Note: the PDK is modified. The flow below ran on ASAP7 with modified .lib files, in which the cells' delays, pin capacitances and power were randomly rescaled. The results are therefore not those of the original ASAP7. The other PDK files (.lef, .gds, wire RC) are unchanged.

**src/rtl/fifo_pipe_slice.sv**
```systemverilog
// fifo_pipe_slice: two-entry registered ready/valid skid slice; define PIPE_SLICE_STATS_EN for the consumer-stall counter
module fifo_pipe_slice #(
    parameter int DATA_WIDTH      = 64,
    parameter int STALL_CNT_WIDTH = 32
) (
    input  logic                       clk,
    input  logic                       reset_n,
    input  logic                       i__data_in_valid,
    input  logic [DATA_WIDTH-1:0]      i__data_in,
    output logic                       o__data_in_ready,
    output logic                       o__data_out_valid,
    output logic [DATA_WIDTH-1:0]      o__data_out,
    input  logic                       i__data_out_ready,
    input  logic                       i__clear_all,
    output logic [1:0]                 o__occupancy,
    output logic [STALL_CNT_WIDTH-1:0] o__stall_count
);
    typedef enum logic [1:0] {EMPTY = 2'd0, ONE = 2'd1, TWO = 2'd2} state_t;
    state_t state, next_state;
    logic [DATA_WIDTH-1:0] main_q, skid_q;
    logic valid_q, ready_q, in_fire, out_fire, load_main_in, load_main_skid, load_skid;
    assign in_fire  = i__data_in_valid & ready_q;
    assign out_fire = valid_q & i__data_out_ready;
    always_comb begin
        next_state     = state;
        load_main_in   = 1'b0;
        load_main_skid = 1'b0;
        load_skid      = 1'b0;
        if (i__clear_all) next_state = EMPTY;
        else case (state)
            EMPTY: if (in_fire) begin
                next_state   = ONE;
                load_main_in = 1'b1;
            end
            ONE: if (in_fire && out_fire) load_main_in = 1'b1;
                 else if (in_fire) begin
                     next_state = TWO;
                     load_skid  = 1'b1;
                 end
                 else if (out_fire) next_state = EMPTY;
            TWO: if (out_fire) begin
                next_state     = ONE;
                load_main_skid = 1'b1;
            end
            default: next_state = EMPTY;
        endcase
    end
    // valid and ready get their own flops so outputs never pass through decode logic
    always_ff @(posedge clk or negedge reset_n) begin
        if (!reset_n) begin
            state   <= EMPTY;
            valid_q <= 1'b0;
            ready_q <= 1'b0;
            main_q  <= '0;
            skid_q  <= '0;
        end else begin
            state   <= next_state;
            valid_q <= next_state != EMPTY;
            ready_q <= next_state != TWO;
            if (load_main_in) main_q <= i__data_in;
            else if (load_main_skid) main_q <= skid_q;
            if (load_skid) skid_q <= i__data_in;
        end
    end
    assign o__data_in_ready  = ready_q;
    assign o__data_out_valid = valid_q;
    assign o__data_out       = main_q;
    assign o__occupancy      = state;
`ifdef PIPE_SLICE_STATS_EN
    logic [STALL_CNT_WIDTH-1:0] stall_q;
    always_ff @(posedge clk or negedge reset_n) begin
        if (!reset_n) stall_q <= '0;
        else if (i__clear_all) stall_q <= '0;
        else if (valid_q && !i__data_out_ready && !(&stall_q)) stall_q <= stall_q + STALL_CNT_WIDTH'(1);
    end
    assign o__stall_count = stall_q;
`else
    assign o__stall_count = '0;
`endif
endmodule

```
**config.mk**
```make
export PLATFORM = asap7
export DESIGN_NAME = fifo_pipe_slice
export DESIGN_NICKNAME = d
export VERILOG_FILES = /design/src/rtl/fifo_pipe_slice.sv
export SDC_FILE = /design/constraint.sdc
export NUM_CORES = 1
export LEC_CHECK = 0
export BUFFER_PORTS_ARGS = -buffer_cell BUFx2_ASAP7_75t_R
export CAP_MARGIN = 20
export CORE_MARGIN = 1
export CORE_UTILIZATION = 46
export CORNER = TC
export CTS_CLUSTER_DIAMETER = 15
export DETAILED_ROUTE_END_ITERATION = 10
export GPL_ROUTABILITY_DRIVEN = 0
export PLACE_DENSITY = 0.7
export SLEW_MARGIN = 25
export SYNTH_ARGS = -nofsm -noshare
export SYNTH_HDL_FRONTEND = slang
export SYNTH_SLANG_ARGS = --single-unit
export TC_NLDM_LIB_FILES = /design/modified/asap7sc7p5t_AO_RVT_TT_nldm_211120.lib /design/modified/asap7sc7p5t_INVBUF_RVT_TT_nldm_220122.lib /design/modified/asap7sc7p5t_OA_RVT_TT_nldm_211120.lib /design/modified/asap7sc7p5t_SIMPLE_RVT_TT_nldm_211120.lib /design/modified/asap7sc7p5t_SEQ_RVT_TT_nldm_220123.lib
```
**constraint.sdc**
```tcl
# times in ps, capacitances in fF
create_clock -name clk -period 1152 [get_ports clk]
set_input_delay 230.4 -clock clk [delete_from_list [all_inputs] [get_ports clk]]
set_output_delay 230.4 -clock clk [all_outputs]
set_load 3 [all_outputs]
```
**asap7_excerpts/config.mk**
```make
# Some lines of asap7/config.mk
# The design's config.mk overrides what is set with ?=.
export DONT_USE_CELLS          = *x1p*_ASAP7* *xp*_ASAP7*
export DONT_USE_CELLS          += SDF* ICG*
export IO_PLACER_H             ?= M4
export IO_PLACER_V             ?= M5
export PLACE_DENSITY ?= 0.60
export MIN_ROUTING_LAYER       ?= M2
export MIN_CLK_ROUTING_LAYER   ?= M4
export MAX_ROUTING_LAYER       ?= M7
```
**asap7_excerpts/tech.lef**
```lef
# Some lines of asap7/lef/asap7_tech_1x_201209.lef
LAYER M1
  TYPE ROUTING ;
  DIRECTION VERTICAL ;
  PITCH 0.036 ;
  WIDTH 0.018 ;
END M1
LAYER M2
  TYPE ROUTING ;
  DIRECTION HORIZONTAL ;
  WIDTH 0.018 ;
  PITCH 0.045 0.036 ;
END M2
LAYER M3
  TYPE ROUTING ;
  DIRECTION VERTICAL ;
  PITCH 0.036 ;
  WIDTH 0.018 ;
END M3
LAYER M4
  TYPE ROUTING ;
  DIRECTION HORIZONTAL ;
  PITCH 0.048 ;
  WIDTH 0.024 ;
END M4
LAYER M5
  TYPE ROUTING ;
  DIRECTION VERTICAL ;
  PITCH 0.048 ;
  WIDTH 0.024 ;
END M5
LAYER M6
  TYPE ROUTING ;
  DIRECTION HORIZONTAL ;
  PITCH 0.064 ;
  WIDTH 0.032 ;
END M6
LAYER M7
  TYPE ROUTING ;
  DIRECTION VERTICAL ;
  PITCH 0.064 ;
  WIDTH 0.032 ;
  TYPE ROUTING ;
  DIRECTION VERTICAL ;
END M7
# Some lines of asap7/lef/asap7sc7p5t_28_R_1x_220121a.lef
SITE asap7sc7p5t
  CLASS CORE ;
  SIZE 0.054 BY 0.270 ;
END asap7sc7p5t
```
**asap7_excerpts/setRC.tcl**
```tcl
# Some lines of asap7/setRC.tcl
# Resistance in kohm and capacitance in fF, per um of wire. Final timing uses extracted values instead.
set_layer_rc -layer M2 -resistance 4.62311E-02 -capacitance 1.84542E-01
set_layer_rc -layer M3 -resistance 3.63251E-02 -capacitance 1.53955E-01
set_layer_rc -layer M4 -resistance 2.03083E-02 -capacitance 1.89434E-01
set_layer_rc -layer M5 -resistance 1.93005E-02 -capacitance 1.71593E-01
set_layer_rc -layer M6 -resistance 1.18619E-02 -capacitance 1.76146E-01
set_layer_rc -layer M7 -resistance 1.25311E-02 -capacitance 1.47030E-01
set_wire_rc -signal -resistance 3.23151E-02 -capacitance 1.73323E-01
set_wire_rc -clock -resistance 5.13971E-02 -capacitance 1.44549E-01
```
**asap7_excerpts/modified/cells.lib**
```liberty
/* modified .lib: these are not the original PDK's values */
/* An excerpt, not the whole library; the values are the modified ones that the flow read. Cells:
   for some kinds of gate, the type with the most instances after synthesis. Some cells of the worst
   setup path after layout are included. Delay tables are given for some arcs of that path, cut to
   the rows and columns near its slews and loads. Where several tables fit an arc's edges, the
   slowest sets its delay; tables that set no delay on this path are left out. Further tables are
   examples, with their first few index points only. All files have the units and conditions of the
   first. Other cells, attributes and tables are omitted. */
/* /design/modified/asap7sc7p5t_AO_RVT_TT_nldm_211120.lib (modified) */
library (asap7sc7p5t_AO_RVT_TT_nldm_211120) {
  delay_model : table_lookup;
  capacitive_load_unit (1,ff);
  leakage_power_unit : "1pW";
  time_unit : "1ps";
  voltage_unit : "1V";
  input_threshold_pct_fall : 50;
  input_threshold_pct_rise : 50;
  nom_voltage : 0.7;
  output_threshold_pct_fall : 50;
  output_threshold_pct_rise : 50;
  slew_lower_threshold_pct_fall : 10;
  slew_lower_threshold_pct_rise : 10;
  slew_upper_threshold_pct_fall : 90;
  slew_upper_threshold_pct_rise : 90;
  lu_table_template (delay_template_7x7_x1) {
    variable_1 : input_net_transition;
    variable_2 : total_output_net_capacitance;
  }
  power_lut_template (power_template_7x7_x1) {
    variable_1 : input_transition_time;
    variable_2 : total_output_net_capacitance;
  }
  cell (AO21x1_ASAP7_75t_R) {
    area : 0.08748;
    leakage_power () {
      value : 128.613;
    }
    pin (Y) {
      direction : output;
      function : "(A1 * A2) + (B)";
      internal_power () {
        related_pin : "B";
        when : "(!A1 * !A2)";
        rise_power (power_template_7x7_x1) {
          index_1 ("5, 10, 20");
          index_2 ("0.72, 1.44");
          values ( \
            "0.152619, 0.15874", \
            "0.146337, 0.152113", \
            "0.140182, 0.14505" \
          );
        }
      }
    }
    pin (A1) {
      direction : input;
      capacitance : 0.689471;
    }
    pin (A2) {
      direction : input;
      capacitance : 0.706825;
    }
    pin (B) {
      direction : input;
      capacitance : 0.707714;
    }
  }
  cell (AO32x1_ASAP7_75t_R) {
    area : 0.11664;
    pin (Y) {
      direction : output;
      function : "(A1 * A2 * A3) + (B1 * B2)";
      timing () {
        related_pin : "B2";
        timing_sense : positive_unate;
        timing_type : combinational;
        when : "(A1 * A2 * !A3 * B1)";
        cell_fall (delay_template_7x7_x1) {
          index_1 ("20, 40, 80");
          index_2 ("0.72, 1.44");
          values ( \
            "47.841, 52.8106", \
            "57.5224, 62.4565", \
            "72.7138, 77.8736" \
          );
        }
      }
    }
    pin (A1) {
      direction : input;
      capacitance : 0.622975;
    }
    pin (A2) {
      direction : input;
      capacitance : 0.516921;
    }
    pin (A3) {
      direction : input;
      capacitance : 0.577005;
    }
    pin (B1) {
      direction : input;
      capacitance : 0.549383;
    }
    pin (B2) {
      direction : input;
      capacitance : 0.497405;
    }
  }
}
/* /design/modified/asap7sc7p5t_INVBUF_RVT_TT_nldm_220122.lib (modified) */
library (asap7sc7p5t_INVBUF_RVT_TT_nldm_211120) {
  lu_table_template (delay_template_7x7_x1) {
    variable_1 : input_net_transition;
    variable_2 : total_output_net_capacitance;
  }
  cell (BUFx2_ASAP7_75t_R) {
    area : 0.0729;
    leakage_power () {
      value : 124.148;
    }
    pin (Y) {
      direction : output;
      function : "A";
    }
    pin (A) {
      direction : input;
      capacitance : 0.55565;
    }
  }
  cell (BUFx3_ASAP7_75t_R) {
    area : 0.08748;
    pin (Y) {
      direction : output;
      function : "A";
      timing () {
        related_pin : "A";
        timing_sense : positive_unate;
        timing_type : combinational;
        cell_rise (delay_template_7x7_x1) {
          index_1 ("10, 20, 40");
          index_2 ("11.52, 23.04, 46.08, 92.16");
          values ( \
            "44.8814, 66.6947, 110.06, 196.616", \
            "49.3609, 71.1822, 114.552, 201.099", \
            "57.1238, 78.9218, 122.085, 208.675" \
          );
        }
      }
    }
    pin (A) {
      direction : input;
      capacitance : 0.654774;
    }
  }
  cell (INVx1_ASAP7_75t_R) {
    area : 0.04374;
    leakage_power () {
      value : 30.6953;
    }
    pin (Y) {
      direction : output;
      function : "!A";
      timing () {
        related_pin : "A";
        timing_sense : negative_unate;
        timing_type : combinational;
        cell_rise (delay_template_7x7_x1) {
          index_1 ("5, 10");
          index_2 ("0.72, 1.44, 2.88");
          values ( \
            "7.73601, 11.0222, 17.4446", \
            "9.74328, 13.0098, 19.3904" \
          );
        }
      }
    }
    pin (A) {
      direction : input;
      capacitance : 0.799707;
    }
  }
}
/* /design/modified/asap7sc7p5t_OA_RVT_TT_nldm_211120.lib (modified) */
library (asap7sc7p5t_OA_RVT_TT_nldm_211120) {
  lu_table_template (delay_template_7x7_x1) {
    variable_1 : input_net_transition;
    variable_2 : total_output_net_capacitance;
  }
  cell (OA21x2_ASAP7_75t_R) {
    area : 0.10206;
    leakage_power () {
      value : 152.927;
    }
    pin (Y) {
      direction : output;
      function : "(A1 * B) + (A2 * B)";
      timing () {
        related_pin : "A1";
        timing_sense : positive_unate;
        timing_type : combinational;
        cell_rise (delay_template_7x7_x1) {
          index_1 ("5, 10, 20");
          index_2 ("1.44, 2.88, 5.76");
          values ( \
            "24.1901, 28.4196, 35.7605", \
            "25.9343, 30.1609, 37.4928", \
            "29.7307, 33.8931, 41.2379" \
          );
        }
      }
    }
    pin (A1) {
      direction : input;
      capacitance : 0.759917;
    }
    pin (A2) {
      direction : input;
      capacitance : 0.801301;
    }
    pin (B) {
      direction : input;
      capacitance : 0.784536;
    }
  }
}
/* /design/modified/asap7sc7p5t_SIMPLE_RVT_TT_nldm_211120.lib (modified) */
library (asap7sc7p5t_SIMPLE_RVT_TT_nldm_211120) {
  lu_table_template (delay_template_7x7_x1) {
    variable_1 : input_net_transition;
    variable_2 : total_output_net_capacitance;
  }
  power_lut_template (power_template_7x7_x1) {
    variable_1 : input_transition_time;
    variable_2 : total_output_net_capacitance;
  }
  cell (AND3x1_ASAP7_75t_R) {
    area : 0.08748;
    leakage_power () {
      value : 101.768;
    }
    pin (Y) {
      direction : output;
      function : "(A * B * C)";
    }
    pin (A) {
      direction : input;
      capacitance : 0.589755;
    }
    pin (B) {
      direction : input;
      capacitance : 0.553015;
    }
    pin (C) {
      direction : input;
      capacitance : 0.55229;
    }
  }
  cell (AND4x1_ASAP7_75t_R) {
    area : 0.10206;
    pin (Y) {
      direction : output;
      function : "(A * B * C * D)";
      timing () {
        related_pin : "C";
        timing_sense : positive_unate;
        timing_type : combinational;
        cell_rise (delay_template_7x7_x1) {
          index_1 ("40, 80, 160");
          index_2 ("0.72, 1.44, 2.88, 5.76");
          values ( \
            "41.6717, 46.6106, 54.8825, 69.428", \
            "47.6925, 52.7661, 61.2536, 76.0934", \
            "56.9243, 62.2455, 70.98, 85.9612" \
          );
        }
      }
    }
    pin (A) {
      direction : input;
      capacitance : 0.59462;
    }
    pin (B) {
      direction : input;
      capacitance : 0.552521;
    }
    pin (C) {
      direction : input;
      capacitance : 0.549304;
    }
    pin (D) {
      direction : input;
      capacitance : 0.567779;
    }
  }
  cell (NAND2x1_ASAP7_75t_R) {
    area : 0.08748;
    leakage_power () {
      value : 91.2355;
    }
    pin (Y) {
      direction : output;
      function : "(!A) + (!B)";
      timing () {
        related_pin : "A";
        timing_sense : negative_unate;
        timing_type : combinational;
        cell_rise (delay_template_7x7_x1) {
          index_1 ("5, 10");
          index_2 ("0.72, 1.44");
          values ( \
            "11.6224, 14.9423", \
            "13.5436, 16.9725" \
          );
        }
      }
      internal_power () {
        related_pin : "B";
        rise_power (power_template_7x7_x1) {
          index_1 ("5, 10, 20");
          index_2 ("0.72, 1.44, 2.88");
          values ( \
            "0.27727, 0.288299, 0.297233", \
            "0.266362, 0.275003, 0.284999", \
            "0.255571, 0.262146, 0.272106" \
          );
        }
      }
    }
    pin (A) {
      direction : input;
      capacitance : 1.34665;
    }
    pin (B) {
      direction : input;
      capacitance : 1.34685;
    }
  }
  cell (OR5x1_ASAP7_75t_R) {
    area : 0.11664;
    leakage_power () {
      value : 56.0801;
    }
    pin (Y) {
      direction : output;
      function : "(A) + (B) + (C) + (D) + (E)";
      timing () {
        related_pin : "A";
        timing_sense : positive_unate;
        timing_type : combinational;
        cell_rise (delay_template_7x7_x1) {
          index_1 ("5, 10");
          index_2 ("0.72, 1.44");
          values ( \
            "17.3684, 20.7669", \
            "19.1865, 22.5582" \
          );
        }
      }
    }
    pin (A) {
      direction : input;
      capacitance : 0.630326;
    }
    pin (B) {
      direction : input;
      capacitance : 0.572994;
    }
    pin (C) {
      direction : input;
      capacitance : 0.570967;
    }
    pin (D) {
      direction : input;
      capacitance : 0.571736;
    }
    pin (E) {
      direction : input;
      capacitance : 0.617252;
    }
  }
  cell (TIEHIx1_ASAP7_75t_R) {
    area : 0.04374;
    leakage_power () {
      value : 0.552405;
    }
    pin (H) {
      direction : output;
      function : "1";
    }
  }
}
/* /design/modified/asap7sc7p5t_SEQ_RVT_TT_nldm_220123.lib (modified) */
library (asap7sc7p5t_SEQ_RVT_TT_nldm_220123) {
  lu_table_template (delay_template_7x7) {
    variable_1 : input_net_transition;
    variable_2 : total_output_net_capacitance;
  }
  power_lut_template (passive_power_template_7x1) {
    variable_1 : input_transition_time;
  }
  cell (DFFASRHQNx1_ASAP7_75t_R) {
    area : 0.37908;
    leakage_power () {
      value : 305.868;
    }
    pin (QN) {
      direction : output;
      function : "IQN";
      timing () {
        related_pin : "CLK";
        timing_sense : non_unate;
        timing_type : rising_edge;
        cell_rise (delay_template_7x7) {
          index_1 ("20, 40");
          index_2 ("5.76, 11.52");
          values ( \
            "159.132, 205.057", \
            "169.675, 215.554" \
          );
        }
      }
    }
    pin (CLK) {
      direction : input;
      capacitance : 0.583253;
      internal_power () {
        when : "(!D * !RESETN * !SETN * !QN)";
        rise_power (passive_power_template_7x1) {
          index_1 ("5, 10");
          values ( \
            "0.277695, 0.274672" \
          );
        }
      }
    }
    pin (D) {
      direction : input;
      capacitance : 0.707716;
    }
    pin (RESETN) {
      direction : input;
      capacitance : 0.932135;
    }
    pin (SETN) {
      direction : input;
      capacitance : 1.36011;
    }
    ff (IQN,IQNN) {
      clear : "!SETN";
      clocked_on : "CLK";
      next_state : "!D";
      preset : "!RESETN";
    }
  }
}
```
(results with the modified .lib)
# Use of the excerpt's cells after synthesis
[synth_cell_usage]
columns = ["lib_cell", "count", "area_um2"]
rows = [
  ["DFFASRHQNx1", 132, 50.039],
  ["INVx1", 131, 5.730],
  ["AO21x1", 67, 5.861],
  ["NAND2x1", 66, 5.774],
  ["AO32x1", 64, 7.465],
  ["AND3x1", 63, 5.511],
  ["BUFx2", 53, 3.864],
  ["BUFx3", 8, 0.700],
  ["OA21x2", 4, 0.408],
  ["AND4x1", 2, 0.204],
  ["OR5x1", 1, 0.117],
  ["TIEHIx1", 1, 0.044],
  ["other types (14)", 109, 17.292],
  ["total", 701, 103.008],
]

# Cell delays on the worst setup path of the routed design
# Loads are pin plus wire capacitance. Wire resistance can move a delay away from a plain table lookup.
[layout_launch]
path_kind = "register to register"
launch_clock_arrival_ps = 126.3
[layout_path_arcs]
columns = ["lib_cell", "arc", "edge_in_out", "input_wire_delay_ps", "input_slew_ps", "fanout", "output_load_fF", "cell_delay_ps"]
rows = [
  ["DFFASRHQNx1", "CLK -> QN", "rise -> rise", 0.0, 23.9, 5, 5.81, 161.4],
  ["AND4x1", "C -> Y", "rise -> rise", 0.3, 122.7, 2, 2.32, 63.1],
  ["BUFx3", "A -> Y", "rise -> rise", 0.1, 35.9, 31, 31.71, 88.1],
  ["BUFx6f", "A -> Y", "rise -> rise", 1.7, 149.9, 32, 34.59, 84.8],
  ["BUFx16f", "A -> Y", "rise -> rise", 3.4, 88.6, 27, 29.80, 60.8],
  ["BUFx16f", "A -> Y", "rise -> rise", 1.5, 40.9, 31, 30.39, 47.0],
  ["AOI22x1", "A2 -> Y", "rise -> fall", 11.7, 53.0, 1, 0.63, 23.8],
  ["AO32x1", "B2 -> Y", "fall -> fall", 0.1, 58.6, 1, 0.75, 64.8],
]
[layout_capture]
t_arrival_ps = 738.8
required_time_ps = 1265.1
slack_ps = 526.3

(results with the modified .lib)
==> reports/metrics.cfg <==
[synth]
synth_top_area_share = 0.486
synth_top_area_cell = DFFASRHQNx1
synthSimpleGateAreaFrac = 0.116
ys_seq_area_frac = 0.486
synthesis.area_sq_um = 103
synth_compound_area_frac = 0.225
ys_top_cells_by_area = DFFASRHQNx1 (49%), AOI22x1 (9.1%), AO32x1 (7.2%), AO21x1 (5.7%), NAND2x1 (5.6%)
syn_area_per_cell_sq_um = 0.147
synth_comb_area_leader = compound AO/OA/AOI/OAI gates
synthXorXnorAreaFrac = 0
synth_cells = 701
ys_warn_count = 1
synth_adder_area_share = 0
synth.ff_latch_count = 132
synth_cell_type_count = 26

[sta]
tightest_slew_ps = 274
drv_slew = 0
fin_skew_ps = 8.58
rsz0062_at_grt = false
hold_viol_final = 0
max_freq_mhz = 1600
fin_ws_ps = 526
holdWs_ps = 75.3
final.setup.tns_ps = 0
finalSetupViolations = 0
min_period_ps = 626
slew_headroom = 0.143
fin_crit_sh = 0.543

[grt]
grt_pass1_vias = 6646
overflow = 0
grt.total_usage = 0.0877
grt_max_degree = 89
grt_pass1_wl_um = 3280

[floorplan]
fp.dieW_um = 17.0
die_h_um = 17.0
io_pins = 169
core_sq_um = 221
rows = 55
start_util = 0.465
dieArea_sq_um = 288

[setup_path]
reg2reg_from = o__occupancy[1]$_DFF_PN0_
reg2regPathDepth = 7
crit_path_end_kind = register
worstSetupStartpointType = register
crit_fanout = 32
r2r_slack_ps = 526
crit_type = register to register
cp.required_ps = 1265
cp_data_arrival_time_ps = 739
r2r-end = o__data_out[10]$_DFFE_PN0P_

[cells_and_area]
area_growth_pct = 16.6
num_antenna_cells = 0
fillers = 1213
fin_nets = 1012
drive_gt1_frac = 0.209
stdcell_count = 1066

[clocking]
clk_latency_ps = 129
cts_hold_buf = 0
clockBufferDepth = 2
tritoncts_num_sinks = 132
cts_tree = built
postCtsSetupRepairBufs = 0
htree_levels = 4
cts_buffers = 17
clk_root_buffer_cell = BUFx4
clkSlewWorstSetupHoldPaths_ps = 25
post_cts_resized = 0

[power_and_ir_drop]
irDropWorstVdd_mv = 1.33
p_leak_nw = 77.0
cellPowerDensity_nw_per_um2 = 4930

[detailed_routing]
via_per_inst = 6.92
vias = 7381
post-route-drc-count = 0
wirelength_um = 2100
dr.pass1.iters = 4
antenna_left = 0
wire_per_inst_um = 1.97
first_iter_violations = 208

[placed_design]
placed_cells = 1028
dpl.hpwl_um = 1330
post-place-ws_ps = 443
port_buffers = 136

[run_status]
status = finished clean

[min_path]
worstHoldPathType = input pin to async pin

[run]
maxCapViolations = 0

cells in the mapped netlist:
master       instances
AO21x1              67
OR5x1                1
BUFx12f             19
TIEHIx1              1
INVx1              131
OR3x1                1
INVx3                1
BUFx6f               8
AO32x1              64
AOI22x1             64
INVx2                3
OR2x2                1
TIELOx1              1
BUFx10               1
AND3x1              63
BUFx2               53
OAI21x1              1
BUFx5                1
BUFx3                8
AND2x2               1
BUFx4f               6
AND5x1               1
OA21x2               4
DFFASRHQNx1        132
AND4x1               2
NAND2x1             66
worst max path at each step:
stage                              start                           to  slack, ps  cells past startpoint
3_5_place_dp                i__clear_all       skid_q[17]$_DFFE_PN0P_        443                      7
3_3_place_gp           i__data_out_ready  o__data_out[15]$_DFFE_PN0P_        439                      6
5_1_grt        o__occupancy[1]$_DFF_PN0_  o__data_out[18]$_DFFE_PN0P_        510                      7
4_1_cts        o__occupancy[0]$_DFF_PN0_              o__occupancy[0]        550                      2
6_report       o__occupancy[1]$_DFF_PN0_  o__data_out[10]$_DFFE_PN0P_        526                      7
2_1_floorplan               i__clear_all       skid_q[55]$_DFFE_PN0P_        645                      7
sequential cells by signal (all words and copies together), names as in the netlist:
name               cells
o__data_out_valid      1
skid_q                64
o__occupancy           2
o__data_out           64
o__data_in_ready       1
final cells by class:
type | count | area, sq um | area share
clock buffer | 19 | 3.62 | 0.0301
tie | 164 | 7.17 | 0.0597
tap | 110 | 3.21 | 0.0267
inverter | 135 | 5.98 | 0.0498
timing repair buffer | 157 | 13.9 | 0.115
sequential | 132 | 50.0 | 0.417
clock inverter | 13 | 1.02 | 0.00850
multi-input combinational | 336 | 35.2 | 0.293
stage by stage:
stage | power (mW) | area, sq um | utilization
floorplan | 0.403 | 110 | -
global placement | 0.440 | 113 | 0.510
detailed placement | 0.442 | 113 | 0.513
CTS | 0.589 | 118 | 0.534
global route | 0.610 | 120 | 0.543
finish | 0.592 | 120 | 0.543
cells in the final DEF (no fill, tap or decap):
cell type / netlist / layout
INVx5: 0 / 2
DFFASRHQNx1: 132 / 132
BUFx24: 0 / 2
INVx4: 0 / 3
AOI22x1: 64 / 64
OA21x2: 4 / 4
AO21x1: 67 / 66
BUFx6f: 8 / 12
INVx3: 1 / 7
BUFx10: 1 / 17
AND2x2: 1 / 1
AND3x1: 63 / 63
BUFx12f: 19 / 1
OR5x1: 1 / 1
TIEHIx1: 1 / 132
BUFx2: 53 / 135
NAND2x1: 66 / 66
AO21x2: 0 / 1
TIELOx1: 1 / 32
AND4x1: 2 / 2
OR2x2: 1 / 1
AO32x1: 64 / 64
OAI21x1: 1 / 1
BUFx4: 0 / 2
INVx1: 131 / 131
BUFx16f: 0 / 2
BUFx3: 8 / 5
AND5x1: 1 / 1
INVx2: 3 / 5
OR3x1: 1 / 1
worst max-delay path, cell delays in order, from the launching register on:
cell	delay, ps
DFFASRHQNx1	161
AND4x1	63
BUFx3	88
BUFx6f	85
BUFx16f	61
BUFx16f	47
AOI22x1	24
AO32x1	65
logic make-up (layout without fill, tap and decap cells):
logic type / count (synthesis) / count (layout)
compound gates: 200 / 200
buf+inv: 231 / 324
flops: 132 / 132
other cells: 2 / 164
simple gates: 136 / 136
metal layers:
| metal | up-vias | GRT usage | routed length (um) | share of wire |
|---|---|---|---|---|
| M3 | 532 | 0.160 | 956 | 0.46 |
| M1 | 2667 | - | - | - |
| M6 | 0 | 0 | 0 | 0 |
| M4 | 110 | 0.0364 | 230 | 0.11 |
| M2 | 4072 | 0.212 | 813 | 0.39 |
| M5 | 0 | 0.0279 | 97 | 0.046 |
| M7 | - | 0 | 0 | 0 |
power breakdown:
group          total, mW  internal (mW)  switching [mW]
combinational      0.200          0.103          0.0965
sequential         0.243          0.196          0.0469
clock              0.149         0.0812          0.0676
(Power assumes the default switching activity.)
